### src/rtl/sdpram_pkg.sv
// Shared sizing helpers for the SDP RAM interface and FIFO controller.
// addr_width/strb_width size the RAM port; cnt_width sizes FIFO count.
package sdpram_pkg;

  function automatic int addr_width(input int depth);
    return (depth > 1) ? $clog2(depth) : 1;
  endfunction

  function automatic int strb_width(input int dw, input int bw);
    return (bw != 0) ? (dw + 7) / 8 : 1;
  endfunction

  // RAM words plus up to two in flight/buffered entries.
  function automatic int cnt_width(input int depth);
    return $clog2(depth + 3);
  endfunction

endpackage

### src/rtl/sdpram_if.sv
// Simple dual-port RAM port bundle: write port A, read port B.
// sdp_m drives wena/addra/dina/renb/addrb; sdp_s returns doutb/dvalb.
interface sdpram_if
  import sdpram_pkg::*;
#(
  parameter int DATA_WIDTH = 32,
  parameter int MEM_DEPTH  = 1024,
  parameter int BYTE_WRITE = 0
);
  localparam int AW = addr_width(MEM_DEPTH);
  localparam int SW = strb_width(DATA_WIDTH, BYTE_WRITE);

  logic [SW-1:0]         wena;
  logic [AW-1:0]         addra;
  logic [DATA_WIDTH-1:0] dina;
  logic                  renb;
  logic [AW-1:0]         addrb;
  logic [DATA_WIDTH-1:0] doutb;
  logic                  dvalb;

  modport sdp_m (
    output wena, addra, dina,
    output renb, addrb,
    input  doutb, dvalb
  );

  modport sdp_s (
    input  wena, addra, dina,
    input  renb, addrb,
    output doutb, dvalb
  );
endinterface

### src/rtl/sdpram_fifo_obuf.sv
// Two-entry in-order output buffer: cap/din in, pop out, cnt occupancy.
// data is the oldest entry; valid = cnt != 0.
module sdpram_fifo_obuf #(
  parameter int DATA_WIDTH = 32
) (
  input  logic                  clk,
  input  logic                  rst,
  input  logic                  cap,
  input  logic [DATA_WIDTH-1:0] din,
  input  logic                  pop,
  output logic [DATA_WIDTH-1:0] data,
  output logic                  valid,
  output logic [1:0]            cnt
);
  logic [DATA_WIDTH-1:0] e0;
  logic [DATA_WIDTH-1:0] e1;

  always_ff @(posedge clk or posedge rst) begin
    if (rst) begin
      e0  <= '0;
      e1  <= '0;
      cnt <= '0;
    end else begin
      case ({pop, cap})
        2'b11: begin
          if (cnt == 2'd2) begin
            e0 <= e1;
            e1 <= din;
          end else begin
            e0 <= din;
          end
        end
        2'b10: begin
          e0  <= e1;
          cnt <= cnt - 2'd1;
        end
        2'b01: begin
          if (cnt == 2'd0) e0 <= din;
          else             e1 <= din;
          cnt <= cnt + 2'd1;
        end
        default: ;
      endcase
    end
  end

  assign data  = e0;
  assign valid = (cnt != 2'd0);
endmodule

### src/rtl/sdpram_fifo.sv
// FWFT FIFO controller over an external SDP RAM (master side).
// Push s_*, pop m_*, count = ram+inflight+buffered, sticky err_unexp.
module sdpram_fifo
  import sdpram_pkg::*;
#(
  parameter int DATA_WIDTH = 32,
  parameter int MEM_DEPTH  = 1024,
  parameter int BYTE_WRITE = 0
) (
  input  logic                  clk,
  input  logic                  rst,
  input  logic [DATA_WIDTH-1:0] s_data,
  input  logic                  s_valid,
  output logic                  s_ready,
  output logic [DATA_WIDTH-1:0] m_data,
  output logic                  m_valid,
  input  logic                  m_ready,
  output logic [cnt_width(MEM_DEPTH)-1:0] count,
  output logic                  err_unexp,
  sdpram_if.sdp_m               mem
);
  localparam int AW  = addr_width(MEM_DEPTH);
  localparam int SW  = strb_width(DATA_WIDTH, BYTE_WRITE);
  localparam int RCW = $clog2(MEM_DEPTH + 1);
  localparam int CW  = cnt_width(MEM_DEPTH);
  localparam logic [RCW-1:0] FULL = RCW'(MEM_DEPTH);

  logic [AW-1:0]  wr_ptr;
  logic [AW-1:0]  rd_ptr;
  logic [RCW-1:0] ram_cnt;
  logic [1:0]     inflight;
  logic [1:0]     ob_cnt;
  logic [2:0]     occ;
  logic push, pop, issue, cap;

  assign s_ready = (ram_cnt < FULL);
  // Strobes are held low while rst is asserted.
  assign push  = s_valid && s_ready && !rst;
  assign pop   = m_valid && m_ready;
  // A slot freed by this cycle's pop can be refilled now.
  assign occ   = 3'(inflight) + 3'(ob_cnt) - 3'(pop);
  assign issue = (ram_cnt != '0) && (occ < 3'd2) && !rst;
  assign cap   = mem.dvalb && (inflight != 2'd0);

  assign mem.wena  = push ? {SW{1'b1}} : '0;
  assign mem.addra = wr_ptr;
  assign mem.dina  = push ? s_data : '0;
  assign mem.renb  = issue;
  assign mem.addrb = rd_ptr;

  always_ff @(posedge clk or posedge rst) begin
    if (rst) begin
      wr_ptr    <= '0;
      rd_ptr    <= '0;
      ram_cnt   <= '0;
      inflight  <= '0;
      err_unexp <= 1'b0;
    end else begin
      if (push)  wr_ptr <= wr_ptr + AW'(1);
      if (issue) rd_ptr <= rd_ptr + AW'(1);
      ram_cnt  <= ram_cnt + RCW'(push) - RCW'(issue);
      inflight <= inflight + 2'(issue) - 2'(cap);
      if (mem.dvalb && inflight == 2'd0)
        err_unexp <= 1'b1;
    end
  end

  sdpram_fifo_obuf #(
    .DATA_WIDTH (DATA_WIDTH)
  ) u_obuf (
    .clk   (clk),
    .rst   (rst),
    .cap   (cap),
    .din   (mem.doutb),
    .pop   (pop),
    .data  (m_data),
    .valid (m_valid),
    .cnt   (ob_cnt)
  );

  assign count = CW'(ram_cnt) + CW'(inflight) + CW'(ob_cnt);
endmodule

### src/flat_wrapper.sv
// flat-port wrapper written by rule: the top's interface ports become plain ports
module sdpram_fifo_flat import sdpram_pkg::*;
#(
  parameter int DATA_WIDTH = 32,
  parameter int MEM_DEPTH  = 1024,
  parameter int BYTE_WRITE = 0
)
  (clk, rst, s_data, s_valid, s_ready, m_data, m_valid, m_ready, count, err_unexp, mem_wena, mem_addra, mem_dina, mem_renb, mem_addrb, mem_doutb, mem_dvalb);
  sdpram_if #(.DATA_WIDTH(DATA_WIDTH), .MEM_DEPTH(MEM_DEPTH), .BYTE_WRITE(BYTE_WRITE)) mem_i ();
  input  logic clk;
  input  logic rst;
  input  logic [DATA_WIDTH-1:0] s_data;
  input  logic s_valid;
  output logic s_ready;
  output logic [DATA_WIDTH-1:0] m_data;
  output logic m_valid;
  input  logic m_ready;
  output logic [cnt_width(MEM_DEPTH)-1:0] count;
  output logic err_unexp;
  output wire logic [$bits(mem_i.wena)-1:0] mem_wena;
  output wire logic [$bits(mem_i.addra)-1:0] mem_addra;
  output wire logic [$bits(mem_i.dina)-1:0] mem_dina;
  output wire logic [$bits(mem_i.renb)-1:0] mem_renb;
  output wire logic [$bits(mem_i.addrb)-1:0] mem_addrb;
  input wire logic [$bits(mem_i.doutb)-1:0] mem_doutb;
  input wire logic [$bits(mem_i.dvalb)-1:0] mem_dvalb;
  assign mem_wena = mem_i.wena;
  assign mem_addra = mem_i.addra;
  assign mem_dina = mem_i.dina;
  assign mem_renb = mem_i.renb;
  assign mem_addrb = mem_i.addrb;
  assign mem_i.doutb = mem_doutb;
  assign mem_i.dvalb = mem_dvalb;
  sdpram_fifo #(.DATA_WIDTH(DATA_WIDTH), .MEM_DEPTH(MEM_DEPTH), .BYTE_WRITE(BYTE_WRITE)) u_core (.clk(clk), .rst(rst), .s_data(s_data), .s_valid(s_valid), .s_ready(s_ready), .m_data(m_data), .m_valid(m_valid), .m_ready(m_ready), .count(count), .err_unexp(err_unexp), .mem(mem_i));
endmodule
### config.mk
export PLATFORM = ihp-sg13g2
export DESIGN_NAME = sdpram_fifo_flat
export DESIGN_NICKNAME = d
export VERILOG_FILES = /design/src/rtl/sdpram_pkg.sv /design/src/rtl/sdpram_if.sv /design/src/rtl/sdpram_fifo_obuf.sv /design/src/rtl/sdpram_fifo.sv /design/src/flat_wrapper.sv
export SDC_FILE = /design/constraint.sdc
export NUM_CORES = 1
export LEC_CHECK = 0
export BUFFER_PORTS_ARGS = -buffer_cell sg13g2_buf_2
export CAP_MARGIN = 0
export CORE_ASPECT_RATIO = 0.75
export CORE_MARGIN = 22
export CORE_UTILIZATION = 45
export CTS_CLUSTER_DIAMETER = 100
export DETAILED_ROUTE_END_ITERATION = 10
export PLACE_DENSITY_LB_ADDON = 0.25
export SETUP_SLACK_MARGIN = 0.1
export SLEW_MARGIN = 30
export SYNTH_ARGS = -nofsm -noshare
export SYNTH_HDL_FRONTEND = slang
export SYNTH_SLANG_ARGS = --single-unit
### constraint.sdc
create_clock -name clk -period 2 [get_ports clk]
set_input_delay 0 -clock clk [delete_from_list [all_inputs] [get_ports clk]]
set_output_delay 0 -clock clk [all_outputs]
set_load 0.1 [all_outputs]
== Word level (Yosys, flattened, before mapping) ==
Index checks and enable logic that the tools add are counted.

* Bits in registers: 100
* Latch bits: 0
* Memory bits (writable): 0
* Bits in read-only memories: 0
* Output and inout bits: 100
* Logic and storage cells: 56
* Memories kept: 0

* $add $sub $neg: 12
* $mul: 0
* Div/mod/pow operators: 0
* $lt $le $gt $ge: 2
* Eq/ne operators: 7
* Shifts and indexed selects: 0
* Multiplexer cells: 9
* Bitwise gates (word level): 0
* Reductions and logical operators: 18

{| class="wikitable"
|+ Operators with widths
! operator !! count
|-
| 2-to-1 mux 32 bit || 5
|-
| case mux 32 bit (3 select lines) || 1
|-
| case mux 32 bit (2 select lines) || 1
|-
| adder 11 x 2 -> 11 bit || 2
|-
| adder 10 x 1 -> 10 bit, second input constant || 2
|-
| adder 11 x 1 -> 11 bit || 1
|-
| less-than comparator 11 bit, second input constant || 1
|-
| nonzero test 11 bit || 1
|-
| subtractor 11 x 1 -> 11 bit || 1
|-
| nonzero test 2 bit || 4
|-
| logical AND 1 bit || 7
|-
| equality test 2 bit, second input constant || 3
|-
| != test 2 bit, second input constant || 3
|-
| zero test 2 bit || 2
|-
| case mux 2 bit (2 select lines) || 1
|-
| adder 2 x 2 -> 3 bit || 1
|-
| less-than comparator 3 x 2 -> 1 bit, second input constant || 1
|-
| AND reduction 3 bit || 1
|-
| nonzero test 3 bit || 1
|-
| subtractor 3 x 1 -> 3 bit || 1
|-
| adder 2 x 1 -> 2 bit || 1
|-
| adder 2 x 1 -> 2 bit, second input constant || 1
|-
| equality test 2 x 1 -> 1 bit, second input constant || 1
|-
| AND reduction 2 bit || 1
|-
| other kinds (4) || 4
|}

== Longest topological paths before layout ==
Gate-level depths: netlist of run 1.

* Depth after elaboration: 8
* Mapped depth: 10
* Depth with buffers taken out: 6

== Hierarchy ==
A second synthesis of run 1 with hierarchy kept.

* Cell total of the unflattened synthesis: 504
* Area total of the unflattened synthesis: 9,469.9 um^2

{| class="wikitable"
|+ Modules (own cells, without submodules)
! module !! times used !! cells each !! area each (um^2) !! seq. area each (um^2)
|-
| sdpram_fifo_obuf || 1 || 260 || 5,496.4 || 3,233.3
|-
| sdpram_fifo || 1 || 244 || 3,973.5 || 1,665.6
|}

== Least setup slack after synthesis of run 1 ==
OpenSTA, ideal clock, no wires.

* Path kind: register -> register
* Start: reg u_core.u_obuf.cnt[1]
* End: reg u_core.u_obuf.e0[0], in the netlist u_core.u_obuf.data[0]
* Setup time: 0.126 ns
* Arrival time: 1.382 ns
* Required time: 1.874 ns
* Slack: 0.492 ns
* Cell stages (with the launch flop): 9
* Buffers on the path: 4
* Period minus slack after synthesis: 1.508 ns
* Path through: dfrbpq_1 -> buf_16 -> or2_1 -> buf_1 -> nand2_1 -> o21ai_1 -> buf_2 -> buf_2 -> mux2_1

* Cells in the longest elaborated chain, start to end: 5
* Elaborated cells between the ends (all ways): 12
* Those cells by class: eq/ne: 5; mux: 2; reduce/logical: 5

{| class="wikitable"
|+ Ends and longest elaborated chain
! what !! RTL line !! RTL
|-
| start: declaration || sdpram_fifo_obuf.sv:13 || <nowiki>output logic [1:0] cnt</nowiki>
|-
| start signal: assignment || sdpram_fifo_obuf.sv:35 || <nowiki>cnt <= cnt - 2'd1;</nowiki>
|-
| start signal: assignment || sdpram_fifo_obuf.sv:40 || <nowiki>cnt <= cnt + 2'd1;</nowiki>
|-
| nonzero test 2 bit (*) || sdpram_fifo_obuf.sv:48 || <nowiki>assign valid = (cnt != 2'd0);</nowiki>
|-
| named net m_valid || flat_wrapper.sv:16 || <nowiki>output logic m_valid;</nowiki>
|-
| logical AND 1 bit (*) || sdpram_fifo.sv:39 || <nowiki>assign pop = m_valid && m_ready;</nowiki>
|-
| equality test 2 x 1 -> 1 bit / equality test 2 bit (equally long branches) || sdpram_fifo_obuf.sv:24 || <nowiki>case ({pop, cap})</nowiki>
|-
| != test 2 bit (no source line) / nonzero test 3 bit (equally long branches) || - ||
|-
| AND reduction 2 bit (no source line) || - ||
|-
| end signal: assignment || sdpram_fifo_obuf.sv:30 || <nowiki>e0 <= din;</nowiki>
|-
| end signal: assignment || sdpram_fifo_obuf.sv:38 || <nowiki>if (cnt == 2'd0) e0 <= din;</nowiki>
|-
| end: declaration || sdpram_fifo_obuf.sv:15 || <nowiki>logic [DATA_WIDTH-1:0] e0;</nowiki>
|}

Mark *: on every way through the listed nets, which the timed path passes. The rest lies on a longest branch.
A chain may end at the register's enable or synchronous reset.

== Final worst setup path of run 1 ==
* Start: reg u_core.inflight[0]
* End: out count[6]

* Cells in the longest elaborated chain, start to end: 2

{| class="wikitable"
|+ Ends and longest elaborated chain
! what !! RTL line !! RTL
|-
| start: declaration || sdpram_fifo.sv:31 || <nowiki>logic [1:0] inflight;</nowiki>
|-
| start signal: assignment || sdpram_fifo.sv:62 || <nowiki>inflight <= inflight + 2'(issue) - 2'(cap);</nowiki>
|-
| adder 11 x 2 -> 11 bit (2 in a row) || sdpram_fifo.sv:81 || <nowiki>assign count = CW'(ram_cnt) + CW'(inflight) + CW'(ob_cnt);</nowiki>
|-
| end: declaration || flat_wrapper.sv:18 || <nowiki>output logic [cnt_width(MEM_DEPTH)-1:0] count;</nowiki>
|}

No other way between the ends.

==> results of run 1 <==
==> path summary, 6_finish.rpt <==
kind	start	endpoint	slack, ns	depth (start not counted)
setup reg to reg	u_core.u_obuf.cnt[1]	u_core.u_obuf.data[26]	0.45	7
setup / recovery	u_core.inflight[0]	count[6]	0.26	8
max in group asynchronous	rst	u_core.u_obuf.data[8]	1.29	5
hold reg to reg	u_core.mem.addra[9]	u_core.mem.addra[9]	0.28	1
hold / removal	rst	u_core.u_obuf.data[13]	0.01	2
min in group clk	m_ready	u_core.u_obuf.cnt[1]	0.01	4
==> state kept, by name, indices dropped and copies added, names as in the netlist <==
signal	flops
u_core.err_unexp	1
u_core.ram_cnt	11
u_core.mem.addra	10
u_core.inflight	2
u_core.u_obuf.e1	32
u_core.mem.addrb	10
u_core.u_obuf.cnt	2
u_core.u_obuf.data	32
==> Yosys cell counts (all sizes together), types with 6 or more instances <==
master    n  area, sq um
nand2    19        137.9
o21ai    11        99.79
buf      44        714.9
nor2     18        134.3
xor2      6        87.09
and2     43        390.1
a21oi     9        81.65
nand3    16        145.2
nor2b     7        63.50
mux2    100         1818
a22oi     7        75.94
inv       9        90.72
xnor2    41        595.1
dfrbpq  100         4899
nand4     8        87.09
==> timing repair <==
item | CTS | global route
setup buffers | 1 | 0
hold buffers | 34 | 0
hold endpoints to repair | 67 | 0
setup endpoints to repair | 6 | 0
==> area by class of cell <==
cell class                      count  area (sq um)
Clock inverter                     12         65.32
Multi-Input combinational cell    316          4113
Inverter                            9         92.53
Clock buffer                       17         749.3
Sequential cell                   100          4899
Fill cell                        1083          8851
Timing Repair Buffer              257          2486
==> metrics by stage <==
step	hold slack (ns)	total power, mW	instances
6_report	0.01140	11.59	711
5_1_grt	0.02420	12.05	711
4_1_cts	0.004112	11.67	711
3_5_place_dp	0.1987	9.769	647
3_3_place_gp	0.1968	9.695	647
2_1_floorplan	0.1218	9.067	469
==> placed cells by master, fill, tap and decap left out, drive strengths merged, types with 5 or more instances in the layout <==
cell / n
xnor2: 41
a21oi: 9
a22oi: 7
nand3: 16
nor2b: 7
inv: 21
nand4: 8
o21ai: 11
nand2: 19
xor2: 6
nor2: 18
and3: 5
mux2: 100
and2: 43
buf: 240
or2: 5
dfrbpq: 100
dlygate4sd3: 34
==> power breakdown <==
part           switching [mW]  internal (mW)
combinational            3.60           1.75
clock                   0.606           1.21
sequential              0.435           3.98
==> metal layers <==
layer	part of all wire (%)	wire (microns)	up-vias
Metal4	1.4	273	0
Metal3	42	8411	47
Metal5	0	0	-
Metal1	-	-	2153
Metal2	57	11510	1908
==> cell families (layout without fill, tap and decap cells) <==
kind of cell,after synthesis,in the layout
AOI/OAI and AO/OA,32,32
DFF,100,100
and+or+nand+nor,137,137
muxes,100,100
buffers and inverters,53,295
xor gates and xnor gates,47,47
==> flow_summary_export.csv, run 1 <==
group,metric,value,unit
drt,drt-initial-drc-count,176,
clocking,cts_tree,"built",
global_route,grt_max_degree,17,
run_status,status,"finished, violations left",
clocking,path_clk_slew,0.03,ns
die,num_tap_cells,0,
layout,fin_util,58.36,%
drt,vias,4108,
synth,ys_ff_latch,100,
drt,wirelength,20200,microns
global_route,antenna_found_initial,0,
placed_design,place_ws,0.3757,ns
synth,ys_warn_count,1,
global_route,grtUsagemetal2,19.57,%
hold_path,hp-class,"in -> async",
job,cap_violations,0,
die,start_util,46.19,%
layout,final_nets,770,
synth,synth.distinct_cells,37,
placed_design,placed_area,0.01103,sq mm
synth,yosys.area_share.simple,13.07,%
setup_path,crit_type,"reg -> out",
drt,drt_pass1_iterations,4,
sta,maxSlewViolCount,0,
sta,finalSetupViolations,0,
setup_path,required,2.00,ns
synth,synth-main-ff-cell,"dfrbpq_1",
global_route,grtUsagemetal3,11.29,%
synth,avgSynthCellArea,20.93,sq um
layout,syn_to_final_growth,26.35,%
synth,synthXorXnorAreaFrac,6.949,%
sta,fin_crit,1.738,ns
setup_path,slowest_stage,"buf_2",
synth,synth-compound-area-share,3.361,%
sta,rsz0062_at_grt,"no",
clocking,root_buffer,"buf_8",
die,die_h,171.9,microns
synth,syn-instance-count,469,
sta,fin_tns_setup,0,ns
run_status,violations,"fanout limit",
global_route,grt_util_all_layers,7.471,%
pwr,powerDensity,934.1,mW/mm^2
clocking,insertion_delay,0.29,ns
layout,stdcell_area,0.01241,sq mm
die,fp.dieW,214.6,microns
drt,drtAntennaViolNets,0,
global_route,grt.busiest_layer,"Metal2",
placed_design,io_buffer_count,168,
placed_design,place.gp.congestion,0.5309,
sta,tightest_slew,0.4415,ns
clocking,cts_made_buffers,17,
setup_path,cp_num_buf_inv,3,
placed_design,dp_hpwl,16020,microns
setup_path,cp_data_arrival_time,1.74,ns
global_route,metal4_usage,0.06200,%
synth,synth_nets,538,
sta,finalHoldViolCount,0,
setup_path,critPathMaxStageDelay,0.23,ns
die,dieArea,0.03689,sq mm
die,coreArea,0.02126,sq mm
synth,synth_comb_area_leader,"multiplexers",
sta,finalCritPeriodShare,86.90,%
global_route,grt_pass1_wl,30920,microns
clocking,cts_resized,0,
layout,antennaDiodeCount,0,
setup_path,cp_common_cell,"buf_2",
global_route,grt_pass1_vias,4411,
synth,syn_area,0.009818,sq mm
sta,fmax,575.4,MHz
sta,drv_fanout,1,
setup_path,worstPathCellList,"buf_1 -> o21ai_1 -> nand3_1 -> a221oi_1 -> buf_2 -> nand3b_1 -> xnor2_1 -> buf_2",
die,ios,169,
synth,synth.mux.area_fraction,18.52,%
drt,wire_per_inst,28.41,microns
setup_path,cp-end-kind,"output port",
synth,seq_area_frac_synth,49.90,%
clocking,clockBufferDepth,2,
drt,via_per_inst,5.778,
global_route,overflow,0,
drt,drc,0,
die,row_count,33,
pwr,peakVddDrop,0.01338,V
sta,slew_headroom,82.39,%
setup_path,worstSetupStartpointType,"flop",
sta,fin_ws,0.2621,ns
pwr,p_leak,654.6,nW
sta,skew,0.002610,ns
layout,drive_gt1_share,28.27,%
clocking,cts.sink_count,100,
setup_path,critPathTopFamily,"buffers and inverters",
setup_path,crit_fanout,8,
clocking,h-tree-depth,4,
Note: power is estimated with default switching activity, not from simulation.
==> inputs of run 2 (changes only) <==
==> constraint.sdc (replaced) <==
create_clock -name clk -period 2 [get_ports clk]
set_input_delay 0.4 -clock clk [delete_from_list [all_inputs] [get_ports clk]]
set_output_delay 0.4 -clock clk [all_outputs]
set_load 0.1 [all_outputs]
==> run 2 against run 1 <==
The flow still finishes with violations (fanout limit). Hold slack gained 0.27 ns. Sequential power is essentially flat. Clock skew is essentially flat. Wire length grew 3.7%. Non-clock buffer count shrank 26. Global-route usage grew 0.19 points. Final cell count shrank 3.7%. Largest cell class unchanged. Highest routed layer is now Metal5.
==> flow_summary_export.csv, run 2 (synthesis results as in run 1) <==
group,metric,value,unit
run_status,status,"finished, violations left",
run_status,violations,"fanout limit",
clocking,cts_tree,"built",
placed_design,io_buffer_count,168,
drt,vias,3960,
hold_path,hp-start,"u_core.mem.addra[9]",
setup_path,crit_fanout,8,
drt,wl_metal2,11200,microns
sta,fmax,525.2,MHz
placed_design,place_ws,0.2298,ns
global_route,grt_pass1_wl,31330,microns
setup_path,crit_type,"reg -> out",
hold_path,hold_end,"u_core.mem.addra[9]",
pwr,finalPower,11.84,mW
sta,fin_crit,1.904,ns
drt,wl_metal4,266,microns
drt,wl_metal3,9462,microns
sta,tightest_slew,0.3927,ns
setup_path,r2r_slack,0.35,ns
clocking,cts.sink_count,100,
drt,drtAntennaViolNets,0,
pwr,p_leak,650.3,nW
sta,whs,0.2808,ns
sta,slew_headroom,84.34,%
clocking,root_buffer,"buf_8",
sta,rsz0062_at_grt,"yes",
drt,drc,0,
pwr,peakVddDrop,0.01181,V
sta,skew,0.003096,ns
placed_design,dp_hpwl,17030,microns
sta,finalSetupViolations,0,
global_route,overflow,0,
die,start_util,46.19,%
clocking,h-tree-depth,4,
job,cap_violations,0,
sta,drv_fanout,1,
setup_path,cp_data_arrival_time,1.50,ns
sta,finalHoldViolCount,0,
setup_path,reg2reg_to,"u_core.u_obuf.data[1]",
layout,syn_to_final_growth,31.14,%
setup_path,timing.rr.start,"u_core.inflight[0]",
hold_path,hp-class,"reg -> reg",
die,die_h,171.9,microns
global_route,antenna_found_initial,0,
pwr,powerDensity,919.8,mW/mm^2
layout,final_cell_mix,"134 x buf_2, 98 x mux2_1, 97 x dfrbpq_1",
clocking,clockBufferDepth,2,
sta,fin_ws,0.09592,ns
layout,final_common_cell,"buf_2",
die,dieArea,0.03689,sq mm
drt,via_per_inst,5.781,
clocking,cts_made_buffers,17,
die,row_count,33,
global_route,grt_max_degree,17,
placed_design,place.gp.congestion,0.5567,
drt,drt_pass1_iterations,4,
die,coreArea,0.02126,sq mm
sta,maxSlewViolCount,0,
global_route,grt_util_all_layers,7.662,%
die,ios,169,
placed_design,dp_cells,645,
setup_path,required,1.60,ns
layout,final_nets,744,
clocking,insertion_delay,0.30,ns
drt,drt-initial-drc-count,162,
setup_path,reg2reg_depth,7,
sta,finalCritPeriodShare,95.20,%
clocking,path_clk_slew,0.03,ns
drt,wirelength,20950,microns
setup_path,cp-end-kind,"output port",
layout,drive_gt1_share,30.36,%
drt,wire_per_inst,30.58,microns
layout,antennaDiodeCount,0,
setup_path,worstSetupStartpointType,"flop",
die,num_tap_cells,0,
layout,layoutNonFillerInstCount,685,
global_route,grt_pass1_vias,4351,
die,fp.dieW,214.6,microns
hold_path,hold_depth,1,
[run 2: worst max path at each step]
stage,to,slack (ns),startpoint,depth (start not counted)
after floorplan,count[8],0.10,u_core.inflight[0],7
final,count[10],0.1,u_core.ram_cnt[1],9
after detailed placement,count[4],0.23,u_core.ram_cnt[0],7
after global placement,count[8],0.30,u_core.inflight[1],8
after CTS,count[4],0.10,u_core.ram_cnt[0],7
after global routing,count[8],-0.02,u_core.ram_cnt[0],7
[run 2: repair_timing]
item	in CTS	in global routing
setup endpoints to repair	9	17
gates resized for setup	15	11
hold buffers	0	0
setup buffers	2	9
pin swaps	2	4
[run 2: per-layer routing]
| metal | part of all wire, % | track usage (%) |
|---|---|---|
| Metal2 | 53 | 18.73 |
| Metal3 | 45 | 12.58 |
| Metal4 | 1.3 | 0.08681 |
| Metal5 | 0.10 | 0 |
[run 2: area by class of cell]
type,instances,area [sq um]
multi-input cells,316,4121
clock buffers,17,749.3
repair buffers,231,2943
flip-flops and latches,100,4904
fillers,1049,8381
inverters,9,92.53
clock inverters,12,65.32
[run 2: through the flow]
step                utilization, %  cell area (sq um)  setup TNS (ns)
floorplan                        -               9823               0
global placement             55.67              11830               0
detailed placement           55.67              11830               0
CTS                          59.94              12740               0
global route                 60.57              12880        -0.03732
finish                       60.57              12880               0
[run 2: power breakdown]
| part | internal, mW | switching, mW |
|---|---|---|
| Clock | 1.21 | 0.602 |
| Combinational | 1.96 | 3.65 |
| Sequential | 3.99 | 0.433 |
[run 2: worst max-delay path, stage by stage, from the launching register on]
cell	delay [ns]
dfrbpq_1	0.21
buf_1	0.13
a21oi_1	0.09
nor2_1	0.04
a221oi_1	0.18
buf_2	0.17
buf_1	0.10
nor2_2	0.04
xnor2_1	0.10
buf_8	0.14
